===== src/rtl/alu_share_arbiter.sv =====
// Round-robin arbiter sharing one registered 8-bit ALU among NUM_REQ requesters.
// Optional macro ALU_SHARE_ARB_PRIO_EN makes requester 0 a fixed high-priority requester.
module alu_share_arbiter #(
    parameter int unsigned NUM_REQ     = 4,
    parameter int unsigned ALU_LATENCY = 2
) (
    input  logic                   clock,
    input  logic                   reset,
    input  logic [NUM_REQ-1:0]     req_valid,
    output logic [NUM_REQ-1:0]     req_ready,
    input  logic [8*NUM_REQ-1:0]   req_a,
    input  logic [8*NUM_REQ-1:0]   req_b,
    input  logic [4*NUM_REQ-1:0]   req_op,
    output logic [7:0]             alu_a,
    output logic [7:0]             alu_b,
    output logic [3:0]             alu_sel,
    input  logic [7:0]             alu_out,
    input  logic                   alu_carry,
    output logic                   rsp_valid,
    input  logic                   rsp_ready,
    output logic [2:0]             rsp_id,
    output logic [7:0]             rsp_data,
    output logic                   rsp_carry,
    output logic                   rsp_err,
    output logic                   busy
);
    localparam int unsigned DW = 8;
    localparam int unsigned OW = 4;
    localparam int unsigned IW = 3;
    localparam int unsigned CW = 3;
    localparam int unsigned MAXREQ = 8;

    typedef enum logic [1:0] {IDLE, ISSUE, WAIT, RESPOND} state_t;

    state_t          state_q, state_d;
    logic [IW-1:0]   ptr_q, ptr_d;
    logic [IW-1:0]   gid_q, gid_d;
    logic [CW-1:0]   cnt_q, cnt_d;
    logic [DW-1:0]   alu_a_q, alu_a_d;
    logic [DW-1:0]   alu_b_q, alu_b_d;
    logic [OW-1:0]   alu_sel_q, alu_sel_d;
    logic            rsp_valid_q, rsp_valid_d;
    logic [IW-1:0]   rsp_id_q, rsp_id_d;
    logic [DW-1:0]   rsp_data_q, rsp_data_d;
    logic            rsp_carry_q, rsp_carry_d;
    logic            rsp_err_q, rsp_err_d;
    logic            busy_q, busy_d;

    logic [MAXREQ-1:0]    valid_ext;
    logic [MAXREQ*DW-1:0] a_ext;
    logic [MAXREQ*DW-1:0] b_ext;
    logic [MAXREQ*OW-1:0] op_ext;
    logic                 grant_found;
    logic [IW-1:0]        grant_idx;
    logic [DW-1:0]        grant_a;
    logic [DW-1:0]        grant_b;
    logic [OW-1:0]        grant_op;
    logic                 grant_err;
    logic [IW-1:0]        next_ptr;

    assign valid_ext = MAXREQ'(req_valid);
    assign a_ext     = (MAXREQ*DW)'(req_a);
    assign b_ext     = (MAXREQ*DW)'(req_b);
    assign op_ext    = (MAXREQ*OW)'(req_op);

    // Winner search: pointer first, then upward with wrap
    always_comb begin
        logic [IW-1:0] idx;
        grant_found = 1'b0;
        grant_idx   = '0;
        idx         = '0;
`ifdef ALU_SHARE_ARB_PRIO_EN
        if (req_valid[0]) begin
            grant_found = 1'b1;
        end
`endif
        for (int unsigned i = 0; i < NUM_REQ; i++) begin
            idx = IW'((32'(ptr_q) + i) % NUM_REQ);
            if (!grant_found && valid_ext[idx]) begin
                grant_found = 1'b1;
                grant_idx   = idx;
            end
        end
    end

    assign grant_a   = a_ext[{grant_idx, 3'b000} +: DW];
    assign grant_b   = b_ext[{grant_idx, 3'b000} +: DW];
    assign grant_op  = op_ext[{grant_idx, 2'b00} +: OW];
    assign grant_err = (grant_op > 4'd8) || (grant_op == 4'd3 && grant_b == '0);
    assign next_ptr  = (gid_q == IW'(NUM_REQ - 1)) ? '0 : gid_q + IW'(1);

    // Next-state, handshake and datapath control
    always_comb begin
        state_d     = state_q;
        ptr_d       = ptr_q;
        gid_d       = gid_q;
        cnt_d       = cnt_q;
        alu_a_d     = alu_a_q;
        alu_b_d     = alu_b_q;
        alu_sel_d   = alu_sel_q;
        rsp_valid_d = rsp_valid_q;
        rsp_id_d    = rsp_id_q;
        rsp_data_d  = rsp_data_q;
        rsp_carry_d = rsp_carry_q;
        rsp_err_d   = rsp_err_q;
        req_ready   = '0;

        case (state_q)
            IDLE: begin
                if (grant_found) begin
                    req_ready = NUM_REQ'(1) << grant_idx;
                    gid_d     = grant_idx;
                    if (grant_err) begin
                        state_d     = RESPOND;
                        rsp_valid_d = 1'b1;
                        rsp_id_d    = grant_idx;
                        rsp_data_d  = '0;
                        rsp_carry_d = 1'b0;
                        rsp_err_d   = 1'b1;
                    end else begin
                        state_d   = ISSUE;
                        alu_a_d   = grant_a;
                        alu_b_d   = grant_b;
                        alu_sel_d = grant_op;
                    end
                end
            end
            ISSUE: begin
                state_d = WAIT;
                cnt_d   = CW'(ALU_LATENCY);
            end
            WAIT: begin
                if (cnt_q == CW'(1)) begin
                    state_d     = RESPOND;
                    rsp_valid_d = 1'b1;
                    rsp_id_d    = gid_q;
                    rsp_data_d  = alu_out;
                    rsp_carry_d = alu_carry;
                    rsp_err_d   = 1'b0;
                    alu_a_d     = '0;
                    alu_b_d     = '0;
                    alu_sel_d   = '0;
                end else begin
                    cnt_d = cnt_q - CW'(1);
                end
            end
            RESPOND: begin
                if (rsp_ready) begin
                    state_d     = IDLE;
                    rsp_valid_d = 1'b0;
                    rsp_id_d    = '0;
                    rsp_data_d  = '0;
                    rsp_carry_d = 1'b0;
                    rsp_err_d   = 1'b0;
`ifdef ALU_SHARE_ARB_PRIO_EN
                    if (gid_q != '0) begin
                        ptr_d = next_ptr;
                    end
`else
                    ptr_d = next_ptr;
`endif
                end
            end
            default: state_d = IDLE;
        endcase

        busy_d = (state_d != IDLE);
        // Accept is combinational, so gate it while reset holds the state
        if (reset) begin
            req_ready = '0;
        end
    end

    always_ff @(posedge clock or posedge reset) begin
        if (reset) begin
            state_q     <= IDLE;
            ptr_q       <= '0;
            gid_q       <= '0;
            cnt_q       <= '0;
            alu_a_q     <= '0;
            alu_b_q     <= '0;
            alu_sel_q   <= '0;
            rsp_valid_q <= 1'b0;
            rsp_id_q    <= '0;
            rsp_data_q  <= '0;
            rsp_carry_q <= 1'b0;
            rsp_err_q   <= 1'b0;
            busy_q      <= 1'b0;
        end else begin
            state_q     <= state_d;
            ptr_q       <= ptr_d;
            gid_q       <= gid_d;
            cnt_q       <= cnt_d;
            alu_a_q     <= alu_a_d;
            alu_b_q     <= alu_b_d;
            alu_sel_q   <= alu_sel_d;
            rsp_valid_q <= rsp_valid_d;
            rsp_id_q    <= rsp_id_d;
            rsp_data_q  <= rsp_data_d;
            rsp_carry_q <= rsp_carry_d;
            rsp_err_q   <= rsp_err_d;
            busy_q      <= busy_d;
        end
    end

    assign alu_a     = alu_a_q;
    assign alu_b     = alu_b_q;
    assign alu_sel   = alu_sel_q;
    assign rsp_valid = rsp_valid_q;
    assign rsp_id    = rsp_id_q;
    assign rsp_data  = rsp_data_q;
    assign rsp_carry = rsp_carry_q;
    assign rsp_err   = rsp_err_q;
    assign busy      = busy_q;

endmodule


===== config.mk =====
export PLATFORM = asap7
export DESIGN_NAME = alu_share_arbiter
export DESIGN_NICKNAME = d
export VERILOG_FILES = /design/src/rtl/alu_share_arbiter.sv
export SDC_FILE = /design/constraint.sdc
export NUM_CORES = 1
export LEC_CHECK = 0
export BUFFER_PORTS_ARGS = -buffer_cell BUFx4_ASAP7_75t_R
export CELL_PAD_IN_SITES_DETAIL_PLACEMENT = 2
export CELL_PAD_IN_SITES_GLOBAL_PLACEMENT = 2
export CORE_UTILIZATION = 31
export CORNER = WC
export CTS_CLUSTER_DIAMETER = 8
export DETAILED_ROUTE_END_ITERATION = 6
export PLACE_DENSITY = 0.88
export SLEW_MARGIN = 20
export SYNTH_ARGS = -nofsm -noshare
export SYNTH_HDL_FRONTEND = slang
export SYNTH_SLANG_ARGS = --single-unit

===== constraint.sdc =====
# times in ps, capacitances in fF
create_clock -name clock -period 690 [get_ports clock]
set_input_delay 103.5 -clock clock [delete_from_list [all_inputs] [get_ports clock]]
set_output_delay 103.5 -clock clock [all_outputs]
set_load 0.5 [all_outputs]

# After elaboration in Yosys (flattened, before gate mapping)
# Cells that the tools add are included.
dict set report word_totals {
  mem_count 0
  ramBits 0
  rom_bits 0
  register_bits 45
  inputBits 96
  latch_bits 0
  output_inout_bits 39
}
dict set report op_classes {
  mux 59
  bitwise_logic 0
  multipliers 0
  n_reduce_logical 19
  n_eq_ne 12
  addsub 5
  magnitude_cmp 5
  n_shift 4
  div_mod_pow 0
}
# cell n
set op_table {}
lappend op_table {{$shiftx A64 B7 Y8} 2}
lappend op_table {{$mux W8} 9}
lappend op_table {{$pmux W8 S2} 2}
lappend op_table {{$shiftx A32 B6 Y4} 1}
lappend op_table {{$mux W3} 8}
lappend op_table {{$mux W4} 6}
lappend op_table {{$pmux W8 S3} 1}
lappend op_table {{$lt A2 B4 Y1 const B} 4}
lappend op_table {{$mux W1} 16}
lappend op_table {{$mux W2} 6}
lappend op_table {{$ne A2 B2 Y1 const B} 6}
lappend op_table {{$pmux W1 S3} 3}
lappend op_table {{$pmux W3 S3} 1}
lappend op_table {{$bmux W1 S2} 4}
lappend op_table {{$logic_not A8 Y1} 1}
lappend op_table {{$pmux W2 S4} 1}
lappend op_table {{$pmux W4 S2} 1}
lappend op_table {{$pmux W3 S2} 1}
lappend op_table {{$reduce_and A2 Y1} 3}
lappend op_table {{$reduce_bool A2 Y1} 3}
lappend op_table {{$reduce_and A5 Y1} 1}
lappend op_table {{$add A2 B1 Y2 const B} 2}
lappend op_table {{$add A2 B2 Y2 const B} 2}
lappend op_table {{$eq A2 B2 Y1 const B} 2}
lappend op_table {{other kinds (13)} 18}

# Longest topological paths before layout
# Gate-level depths: netlist of run 1.
dict set report depth {
  word_depth 20
  depth_mapped 12
  ltp_nobuf 9
}

# Worst setup path after synthesis of run 1
# Ideal clock, no wire load.
dict set report synth_timing {
  kind {reg-to-reg}
  from {register ptr_q[1]}
  to {register alu_sel_q[0], in the netlist alu_sel[0]}
  t_required_ps 652.9
  setup_ps 37.1
  setup_slack_ps 44.8
  path_buffers 3
  arrival_ps 608.1
  path_stages_with_launch 13
  synth_period_minus_slack_ps 645.2
  cell_sequence {DFFASRHQNx1 AND2x2 OA21x2 AO221x1 BUFx6f BUFx12f AND3x1 OR4x1 OR4x1 OA31x2 BUFx4f OA211x2 AOI21x1}
}
dict set report synth_between {
  elab_chain_cells 18
}
# element line
set synth_rtl {}
lappend synth_rtl {{start, declared} 36} ;# logic [IW-1:0] ptr_q, ptr_d;
lappend synth_rtl {{start signal, assigned} 191} ;# ptr_q <= ptr_d;
lappend synth_rtl {{branches (longest 18 deep; another with $add A2 B1 Y2)} n/a}
lappend synth_rtl {{end signal, assigned} 196} ;# alu_sel_q <= alu_sel_d;
lappend synth_rtl {{end, declared} 41} ;# logic [OW-1:0] alu_sel_q, alu_sel_d;
# Several ways; the timed one is not identified. The select of a mux whose other input is x is not followed.
# A chain may end at the register's enable or synchronous reset.

# Final worst setup path of run 1
dict set report layout_timing {
  from {register ptr_q[1]}
  to {register rsp_id_q[1], in the netlist rsp_id[1]}
}
dict set report layout_between {
  elab_chain_cells 18
}
# element line
set layout_rtl {}
lappend layout_rtl {{branches (longest 18 deep; another with $add A2 B1 Y2)} n/a}
lappend layout_rtl {{end signal, assigned} 198} ;# rsp_id_q <= rsp_id_d;
lappend layout_rtl {{end, declared} 43} ;# logic [IW-1:0] rsp_id_q, rsp_id_d;
# Several ways; the timed one is not identified. The select of a mux whose other input is x is not followed.

==> summary.md, run 1 <==
| Metric | Value |
|---|---|
| Status | finished clean |
| CP Capture Type | flop |
| Commonest non-fill, non-tap cell in the layout | BUFx4 |
| Peak Freq | 1.49 GHz |
| Clk slew on worst S/H paths | 38 ps |
| Final Routed Wirelength | 1390 um |
| Fill cells | 1,021 |
| Syn_area_per_cell | 0.117 um2 |
| Routed wl M4 | 133 um |
| CP Max Fanout | 5 |
| GR Overflow Total | 0 |
| Setup TNS Final | 0 ps |
| Starting Density | 31.9% |
| GRT Resource Usage Total | 8.06% |
| Via-to-Cell Ratio | 6.69 |
| Total power draw | 0.439 mW |
| Final worst slack | 16.9 ps |
| Die area | 208 um2 |
| Final hold violation count | 0 |
| H-tree Lvls | 2 |
| Largest net degree at the start of global routing | 36 |
| Vias in the first global route | 4,426 |
| # diodes | 0 |
| Most used DFF post-synth | DFFASRHQNx1 |
| Die Y | 14.4 um |
| WL per Instance | 2.08 um |
| Yosys top cell area share | 34.0% |
| Finish-stage setup viols | 0 |
| Multi-input gate area | 25.1 um2 |
| Worst-Margin Slew | 232 ps |
| Placed Area | 64.6 um2 |
| Setup Skew | 6.41 ps |
| Port Buf Inserts | 133 |
| Row count | 45 |
| Peak supply drop | 1.33 mV |
| I/O Pins | 135 |
| GP Congestion | 0.538 |
| Die Span X | 14.4 um |
| Core area | 150 um2 |
| Via count | 4,474 |
| Slowest CP cell | DFFASRHQNx1 |
| Num CTS Buffers | 5 |
| First-pass GRT wire length | 2180 um |
| Wl on M2 | 515 um |
| Fraction of layout cells with a size suffix above 1 | 41.3% |
| Synth unique cells | 32 |
| CTS tree | built |
| Synth area leader | DFFASRHQNx1 |
| Post-synthesis async set-or-reset flop share | 100% |
| Sequential cell area | 16.3 um2 |
| Register area share after synthesis | 34.0% |
| Slew Viols, Final | 0 |
| Final Cycle Share | 97.6% |
| CTS root buffer | BUFx4 |
| Worst path required time | 745 ps |
| CP Launch Type | flop |
| Synthesized flop and latch total | 43 |
| Cts hold-fix bufs | 0 |
| Remaining antenna violation count | 0 |
| Initial DRC count | 152 |
| Worst EP arrival | 728 ps |
| Cell Pwr Density | 6630 mW/mm2 |
| Crit path cell chain | AND2x2, AO21x1, AO221x2, BUFx2, AND3x1, OR4x1, OR4x1, OA31x2, BUFx2, AOI21x1, OA21x2 |
| CP bufs+invs | 2 |
| Synth area leaders | DFFASRHQNx1 34%, OA211x2 9.0%, AND3x1 7.7% |
| Longest Clk Path Bufs | 2 |
| Skew-Pair Late Insertion Delay | 83 ps |
| Commonest cells after routing, fill and taps aside | 138 x BUFx4, 77 x INVx1, 43 x DFFASRHQNx1, 43 x TIEHIx1, 42 x AND3x1 |
| Maxcap violations | 0 |
| Hold Crit Class | input port to asynchronous set/reset pin |
| Slowest cell delay on critical path | 121 ps |
| First-pass DRT Iterations | 4 |
| P&R area growth vs syn | 38.3% |
| RSZ-0062 raised after global routing | no |
| Nets | 674 |
| Critical path type | flop to flop |
| Minimum clock period | 673 ps |
| Clk sinks | 43 |
| HPWL Detailed | 1130 um |
| Drt drc | 0 |
| Slew margin rel. | 27.6% |
| Crit-path leading delay family | compound AO/OA/AOI/OAI gates |
| Pre-CTS setup slack | 5.67 ps |
| Gate Count Post-Synth | 409 |
| Synth Cell Area | 47.9 um2 |
| Leakage | 734 nW |
| M3 Routed Length | 659 um |
| Ys Warns | 1 |
| Cell area after layout | 66.2 um2 |
cells by family (layout without fill, tap and decap cells):
| logic type | after synthesis | in the layout | share of synthesized area [%] |
|---|---|---|---|
| AND/OR/NAND/NOR | 147 | 147 | 27.8 |
| buffers and inverters | 113 | 241 | 13.5 |
| other | 2 | 44 | 0.183 |
| flip-flops | 43 | 43 | 34.0 |
| adder cells (fa/ha/maj) | 1 | 1 | 0.274 |
| XOR/XNOR | 1 | 1 | 0.335 |
| AO/OA/AOI/OAI | 102 | 102 | 23.9 |
layout make-up:
type	instances	share of cell area, %
multi-input combinational	251	37.8
sequential	43	24.6
clock inverter	1	0.132
tap	90	3.96
inverter	78	5.17
clock buffer	7	1.30
tie	44	2.91
timing repair buffer	155	24.1
state kept, by name, indices dropped and copies added (netlist names), 2 cells and up:
signal,count
alu_b,8
rsp_id,2
cnt_q,3
ptr_q,2
alu_sel,4
alu_a,8
state_q,2
gid_q,2
rsp_data,8
metrics by stage:
stage | hold WS, ps | utilization [%] | instances
floorplan | 80.7 | - | 451
global placement | 83.7 | 43.0 | 658
detailed placement | 85.0 | 43.0 | 658
CTS | 40.2 | 43.7 | 666
global route | 38.5 | 44.1 | 669
finish | 43.2 | 44.1 | 669
what timing repair did:
action | in CTS | in global routing
pin swaps | 0 | 2
resized for setup | 1 | 5
setup endpoints to repair | 2 | 25
endpoints found under the hold margin | 0 | 0
setup buffers | 0 | 1
cells in the mapped netlist (2+ instances only):
master	instances
OR4x1	14
AO221x1	3
AND3x1	42
DFFASRHQNx1	43
BUFx3	2
NOR2x1	7
AND4x1	18
INVx1	78
AO32x1	2
AO21x1	25
OAI21x1	2
OA211x2	37
NAND2x1	24
OA21x2	8
BUFx2	28
BUFx6f	3
OR2x2	2
AO21x2	7
AOI21x1	12
OAI22x1	2
AND2x2	15
OR3x1	25
per-layer routing:
layer	global-route usage (%)	vias to the layer above	share of wire, %
M1	-	1695	-
M2	17.2	2425	37
M3	15.9	279	47
M4	2.85	75	9.6
M5	3.60	0	5.8
M6	0	0	0
M7	0	-	0
power by group:
group / internal [mW] / switching, mW / leakage [nW]
logic: 0.154 / 0.137 / 617
registers: 0.0921 / 0.0179 / 100
clock network: 0.0184 / 0.0187 / 16.3
total: 0.265 / 0.174 / 734
path summary, 6_finish.rpt:
path	startpoint	endpoint	slack (ps)	cells after the start
max	ptr_q[1]$_DFFE_PP0P_	rsp_id[1]$_DFFE_PP0P_	17	11
max reg2reg	ptr_q[1]$_DFFE_PP0P_	rsp_id[1]$_DFFE_PP0P_	17	11
min	reset	alu_a[5]$_DFFE_PP0P_	43	2
min reg2reg	alu_sel[0]$_DFFE_PP0P_	alu_sel[0]$_DFFE_PP0P_	84	1
max in group asynchronous	reset	rsp_data[4]$_DFFE_PP0P_	446	5
min in group clock	rsp_ready	state_q[0]$_DFF_PP0_	69	3
(Power assumes the default switching activity.)
==> inputs of run 2 (changes only) <==
--- a/config.mk
+++ b/config.mk
@@ -6,5 +6,5 @@
 export NUM_CORES = 1
 export LEC_CHECK = 0
-export BUFFER_PORTS_ARGS = -buffer_cell BUFx4_ASAP7_75t_R
+export BUFFER_PORTS_ARGS = -buffer_cell BUFx2_ASAP7_75t_R
 export CELL_PAD_IN_SITES_DETAIL_PLACEMENT = 2
 export CELL_PAD_IN_SITES_GLOBAL_PLACEMENT = 2
==> constraint.sdc (replaced) <==
# times in ps, capacitances in fF
create_clock -name clock -period 690 [get_ports clock]
set_input_delay 69 -clock clock [delete_from_list [all_inputs] [get_ports clock]]
set_output_delay 69 -clock clock [all_outputs]
set_load 0.5 [all_outputs]
==> summary.md, run 2 (same netlist as run 1, synthesis figures left out) <==
| Metric | Value |
|---|---|
| Num CTS Buffers | 5 (unchanged) |
| Hold_ws | 3.11 ps (-40.1 ps) |
| Longest Clk Path Bufs | 2 (unchanged) |
| Via-to-Cell Ratio | 6.55 (-2.1%) |
| P_int | 0.243 mW (-8.2%) |
| Die area | 208 um2 (unchanged) |
| Cell Pwr Density | 6730 mW/mm2 (+1.5%) |
| Crit-path leading delay family | compound AO/OA/AOI/OAI gates |
| I/O Pins | 135 (unchanged) |
| Leakage | 615 nW (-16%) |
| Slew Viols, Final | 0 (unchanged) |
| Core area | 150 um2 (unchanged) |
| Routed wl M4 | 108 um (-19%) |
| Row count | 45 (unchanged) |
| Die Span X | 14.4 um (unchanged) |
| CTS tree | built |
| Sw Pwr | 0.175 mW (+0.93%) |
| First-pass GRT wire length | 2180 um (+0.41%) |
| P&R area growth vs syn | 30.0% |
| CP bufs+invs | 2 (unchanged) |
| Cell area after layout | 62.2 um2 (-6.0%) |
| Clk slew on worst S/H paths | 38 ps (about the same) |
| Setup TNS Final | 0 ps (unchanged) |
| Worst path required time | 746 ps (about the same) |
| CP Capture Type | flop |
| Peak Freq | 1.48 GHz (-0.70%) |
| Final cell count without fillers | 674 (+0.75%) |
| Remaining antenna violation count | 0 (unchanged) |
| Multi-input gate area | 25.3 um2 (+1.0%) |
| Total power draw | 0.419 mW (-4.6%) |
| Sequential cell area | 16.3 um2 (unchanged) |
| Final Routed Wirelength | 1450 um (+4.7%) |
| Worst EP arrival | 734 ps (+5 ps) |
| Initial DRC count | 97 (-36%) |
| Wl on M2 | 544 um (+5.6%) |
| Clock share of power | 7.3% (-1.2 points) |
| Cts hold-fix bufs | 0 (unchanged) |
| Pre-CTS setup slack | 2.19 ps (-3.48 ps) |
| Status | finished clean |
| HPWL Detailed | 1180 um (+4.1%) |
| Port Buf Inserts | 133 (unchanged) |
| Starting Density | 31.9% (unchanged) |
| GR Overflow Total | 0 (unchanged) |
| Finish-stage setup viols | 0 (unchanged) |
| RSZ-0062 raised after global routing | yes |
| R2r worst-path depth | 11 (unchanged) |
| First-pass DRT Iterations | 3 (-1) |
| Logic pwr share | 65.8% (-0.7 points) |
| Critical path type | flop to flop |
| Switching part of the total | 41.8% (+2.3 points) |
| CP Max Fanout | 16 (+11) |
| Skew-Pair Late Insertion Delay | 83 ps (about the same) |
| WL per Instance | 2.16 um (+3.9%) |
| Slowest CP cell | DFFASRHQNx1 |
| GP Congestion | 0.541 (+0.58%) |
| CTS root buffer | BUFx4 |
| Crit path cell chain | AND2x2, AO21x1, AO221x2, BUFx4f, AND3x1, OR4x1, OR4x1, OA31x2, BUFx6f, AOI21x1, OA21x2 |
| Slew margin rel. | 31.3% (+3.7 points) |
| Fill cells | 1,052 (+3.0%) |
| Fraction of layout cells with a size suffix above 1 | 41.8% (+0.50 points) |
| Critical Path Stages | 11 (unchanged) |
| Final hold violation count | 0 (unchanged) |
| M3 Routed Length | 721 um (+9.4%) |
| Setup Skew | 5.54 ps (-0.871 ps) |
| Final core occ | 41.4% (-2.6 points) |
| Minimum clock period | 678 ps (+4.73 ps) |
| Largest net degree at the start of global routing | 32 (-11%) |
| Peak supply drop | 1.39 mV (+5.0%) |
| Placed Area | 60.8 um2 (-5.9%) |
| Final worst slack | 12.2 ps (-4.73 ps) |
| Slowest cell delay on critical path | 118 ps (-3 ps) |
| Commonest cells after routing, fill and taps aside | 151 x BUFx2, 77 x INVx1, 43 x DFFASRHQNx1, 43 x TIEHIx1, 42 x AND3x1 |
| H-tree Lvls | 2 (unchanged) |
| Final Cycle Share | 98.2% (+0.69 points) |
| Clk sinks | 43 (unchanged) |
| Maxcap violations | 0 (unchanged) |
| Commonest non-fill, non-tap cell in the layout | BUFx2 |
| GRT Resource Usage Total | 8.08% (+0.022 points) |
| Vias in the first global route | 4,399 (-0.61%) |
| Drt drc | 0 (unchanged) |
| Worst-Margin Slew | 220 ps (-11.8 ps) |
| Placed cell count | 659 (+0.15%) |
| Via count | 4,412 (-1.4%) |
| Flop pwr share | 26.9% (+1.8 points) |
| Die Y | 14.4 um (unchanged) |
| Most frequent CP cell | OR4x1 |
| CP Launch Type | flop |
| Nets | 680 (+0.89%) |
| # diodes | 0 (unchanged) |
| Hold Crit Class | input port to asynchronous set/reset pin |
[run 2: worst paths after layout]
| kind | start | end | slack (ps) |
|---|---|---|---|
| max | ptr_q[1]$_DFFE_PP0P_ | rsp_id[0]$_DFFE_PP0P_ | 12 |
| min | reset | rsp_err$_DFFE_PP0P_ | 3 |
| max reg2reg | ptr_q[1]$_DFFE_PP0P_ | rsp_id[0]$_DFFE_PP0P_ | 12 |
| min reg2reg | alu_a[7]$_DFFE_PP0P_ | alu_a[7]$_DFFE_PP0P_ | 84 |
| max in group asynchronous | reset | alu_sel[3]$_DFFE_PP0P_ | 514 |
| min in group clock | alu_out[3] | rsp_data[3]$_DFFE_PP0P_ | 32 |
[run 2: per-layer routing]
layer / part of all wire (%) / vias up / track usage (%)
M6: 0 / 0 / 0
M4: 7.4 / 74 / 2.30
M3: 50 / 243 / 16.3
M7: 0 / - / 0
M2: 37 / 2383 / 17.4
M1: - / 1712 / -
M5: 5.4 / 0 / 3.34
[run 2: what timing repair did]
item,in CTS,in global routing
gates resized for setup,1,2
pin swaps,0,2
endpoints found under the setup margin,8,33
cloned,0,3
setup buffers,0,5
[run 2: final cells by class]
| class | instances | area share [%] |
|---|---|---|
| multi-input combinational | 253 | 40.7 |
| sequential | 43 | 26.2 |
| timing repair buffer | 159 | 19.2 |
| inverter | 78 | 5.50 |
| tap | 90 | 4.22 |
| tie | 44 | 3.09 |
| clock buffer | 5 | 0.820 |
| clock inverter | 2 | 0.258 |
[run 2: power by group through the flow]
stage | clock network [mW] | registers, mW | logic (mW)
detailed placement | 0 | 0.115 | 0.270
global route | 0.0329 | 0.115 | 0.290
CTS | 0.0310 | 0.113 | 0.270
floorplan | 0 | 0.108 | 0.225
finish | 0.0306 | 0.113 | 0.276
global placement | 0 | 0.114 | 0.263
==> inputs of run 3 (changes only) <==
Settings changed: PLACE_DENSITY 0.88 to 0.84.
==> summary.md, run 3 (same netlist as run 1, synthesis figures left out) <==
| Metric | Value |
|---|---|
| # resized after CTS | 0 (-1) |
| CP Capture Type | flop |
| Worst-Margin Slew | 237 ps (+17.1 ps) |
| Setup TNS Final | 0 ps (unchanged) |
| Clk slew on worst S/H paths | 37 ps (about the same) |
| Drt drc | 0 (unchanged) |
| Cell Pwr Density | 6780 mW/mm2 (+0.75%) |
| Total power draw | 0.418 mW (-0.22%) |
| Die Span X | 14.4 um (unchanged) |
| CTS root buffer | BUFx4 |
| Pre-CTS setup slack | 13.9 ps (+11.7 ps) |
| Slew Viols, Final | 0 (unchanged) |
| Skew-Pair Late Insertion Delay | 83 ps (about the same) |
| Slew margin rel. | 26.0% (-5.3 points) |
| Worst EP arrival | 730 ps (-3 ps) |
| Clk sinks | 43 (unchanged) |
| Die Y | 14.4 um (unchanged) |
| Port Buf Inserts | 133 (unchanged) |
| Final core occ | 41.0% (-0.40 points) |
| Peak Freq | 1.48 GHz (+0.35%) |
| First-pass DRT Iterations | 4 (+1) |
| HPWL Detailed | 1150 um (-2.7%) |
| Leakage | 610 nW (-0.76%) |
| Via count | 4,377 (-0.79%) |
| WL per Instance | 2.08 um (-3.5%) |
| Hold Crit Class | input port to asynchronous set/reset pin |
| Logic pwr share | 64.9% (-0.9 points) |
| H-tree Lvls | 2 (unchanged) |
| Remaining antenna violation count | 0 (unchanged) |
| Hold_ws | 10.3 ps (+7.17 ps) |
| CP Launch Type | flop |
| Setup Fix Bufs, Post-CTS | 0 (unchanged) |
| Switching part of the total | 41.3% (-0.46 points) |
| Crit path from | ptr_q[1]$_DFFE_PP0P_ |
| Final Routed Wirelength | 1390 um (-4.7%) |
| RR Startpoint | ptr_q[1]$_DFFE_PP0P_ |
| Largest net degree at the start of global routing | 36 (+13%) |
| Maxcap violations | 0 (unchanged) |
| Cts hold-fix bufs | 0 (unchanged) |
| Sequential cell area | 16.3 um2 (unchanged) |
| Commonest cells after routing, fill and taps aside | 143 x BUFx2, 77 x INVx1, 43 x DFFASRHQNx1, 43 x TIEHIx1, 42 x AND3x1 |
| Core area | 150 um2 (unchanged) |
| GP Congestion | 0.547 (+1.1%) |
| M3 Routed Length | 637 um (-12%) |
| Worst path required time | 745 ps (about the same) |
| Finish-stage setup viols | 0 (unchanged) |
| Vias in the first global route | 4,459 (+1.4%) |
| First-pass GRT wire length | 2170 um (-0.73%) |
| Initial DRC count | 124 (+28%) |
| Peak supply drop | 1.59 mV (+14%) |
| CP Max Fanout | 21 (+5) |
| P_int | 0.245 mW (+0.57%) |
| Nets | 670 (-1.5%) |
| Final hold violation count | 0 (unchanged) |
| Fill cells | 1,048 (-0.38%) |
| Sw Pwr | 0.173 mW (-1.3%) |
| P&R area growth vs syn | 28.7% |
| RSZ-0062 raised after global routing | no |
| Clock share of power | 8.5% (+1.2 points) |
| # diodes | 0 (unchanged) |
| Final worst slack | 14.5 ps (+2.36 ps) |
| GRT Resource Usage Total | 7.98% (-0.10 points) |
| Wl on M2 | 547 um (+0.55%) |
| Multi-input gate area | 25.1 um2 (-1.0%) |
| Fraction of layout cells with a size suffix above 1 | 40.9% (-0.91 points) |
| GR Overflow Total | 0 (unchanged) |
| Final Cycle Share | 97.9% (-0.34 points) |
| Die area | 208 um2 (unchanged) |
| Critical path type | flop to flop |
| Setup Skew | 6.15 ps (+0.613 ps) |
| Num CTS Buffers | 5 (unchanged) |
| Row count | 45 (unchanged) |
| Commonest non-fill, non-tap cell in the layout | BUFx2 |
| Flop pwr share | 26.6% (-0.3 points) |
| I/O Pins | 135 (unchanged) |
| Longest Clk Path Bufs | 2 (unchanged) |
| Minimum clock period | 675 ps (-2.36 ps) |
| Routed wl M4 | 132 um (+22%) |
| CTS tree | built |
| Via-to-Cell Ratio | 6.58 (+0.55%) |
| Starting Density | 31.9% (unchanged) |
| Status | finished clean |
run 3: power by group through the flow:
| stage | Combinational [mW] | Sequential, mW | Clock (mW) |
|---|---|---|---|
| after floorplan | 0.225 | 0.108 | 0 |
| after global placement | 0.267 | 0.112 | 0 |
| after detailed placement | 0.273 | 0.113 | 0 |
| after CTS | 0.274 | 0.112 | 0.0361 |
| after global routing | 0.287 | 0.113 | 0.0379 |
| final | 0.271 | 0.111 | 0.0354 |
run 3: layout make-up:
cell class              instances  share of cell area [%]
clock buffers                   7                    1.28
clock inverters                 1                   0.142
inverters                      78                    5.56
multi-input cells             251                    40.7
flip-flops and latches         43                    26.4
well taps                      90                    4.26
tie cells                      44                    3.12
repair buffers                151                    18.5
run 3: critical path: stages (launching register included):
cell and delay [ps]:
DFFASRHQNx1 118, AND2x2 47, OA21x2 39, AO221x2 60
BUFx6f 39, AND3x1 30, OR4x1 65, OR4x1 65
OA31x2 55, BUFx2 47, AOI21x1 31, OA21x2 44
run 3: routing by layer:
metal / share of wire, % / global-route usage (%) / up-vias
M1: - / - / 1687
M2: 39 / 17.3 / 2366
M3: 46 / 15.6 / 254
M4: 9.5 / 3.23 / 70
M5: 4.8 / 2.95 / 0
M6: 0 / 0 / 0
M7: 0 / 0 / -
run 3: worst paths after layout:
| check | slack, ps | endpoint | depth (start not counted) |
|---|---|---|---|
| max | 15 | rsp_id[1]$_DFFE_PP0P_ | 11 |
| min | 10 | rsp_data[1]$_DFFE_PP0P_ | 2 |
| max reg2reg | 15 | rsp_id[1]$_DFFE_PP0P_ | 11 |
| min reg2reg | 85 | alu_a[5]$_DFFE_PP0P_ | 1 |
| max in group asynchronous | 507 | alu_b[6]$_DFFE_PP0P_ | 3 |
| min in group clock | 30 | state_q[0]$_DFF_PP0_ | 3 |
run 3: metrics by stage:
stage | cell area (um2) | std cells
global route | 61.6 | 665
floorplan | 49.7 | 451
global placement | 60.7 | 657
CTS | 61.6 | 665
detailed placement | 60.7 | 657
finish | 61.6 | 665
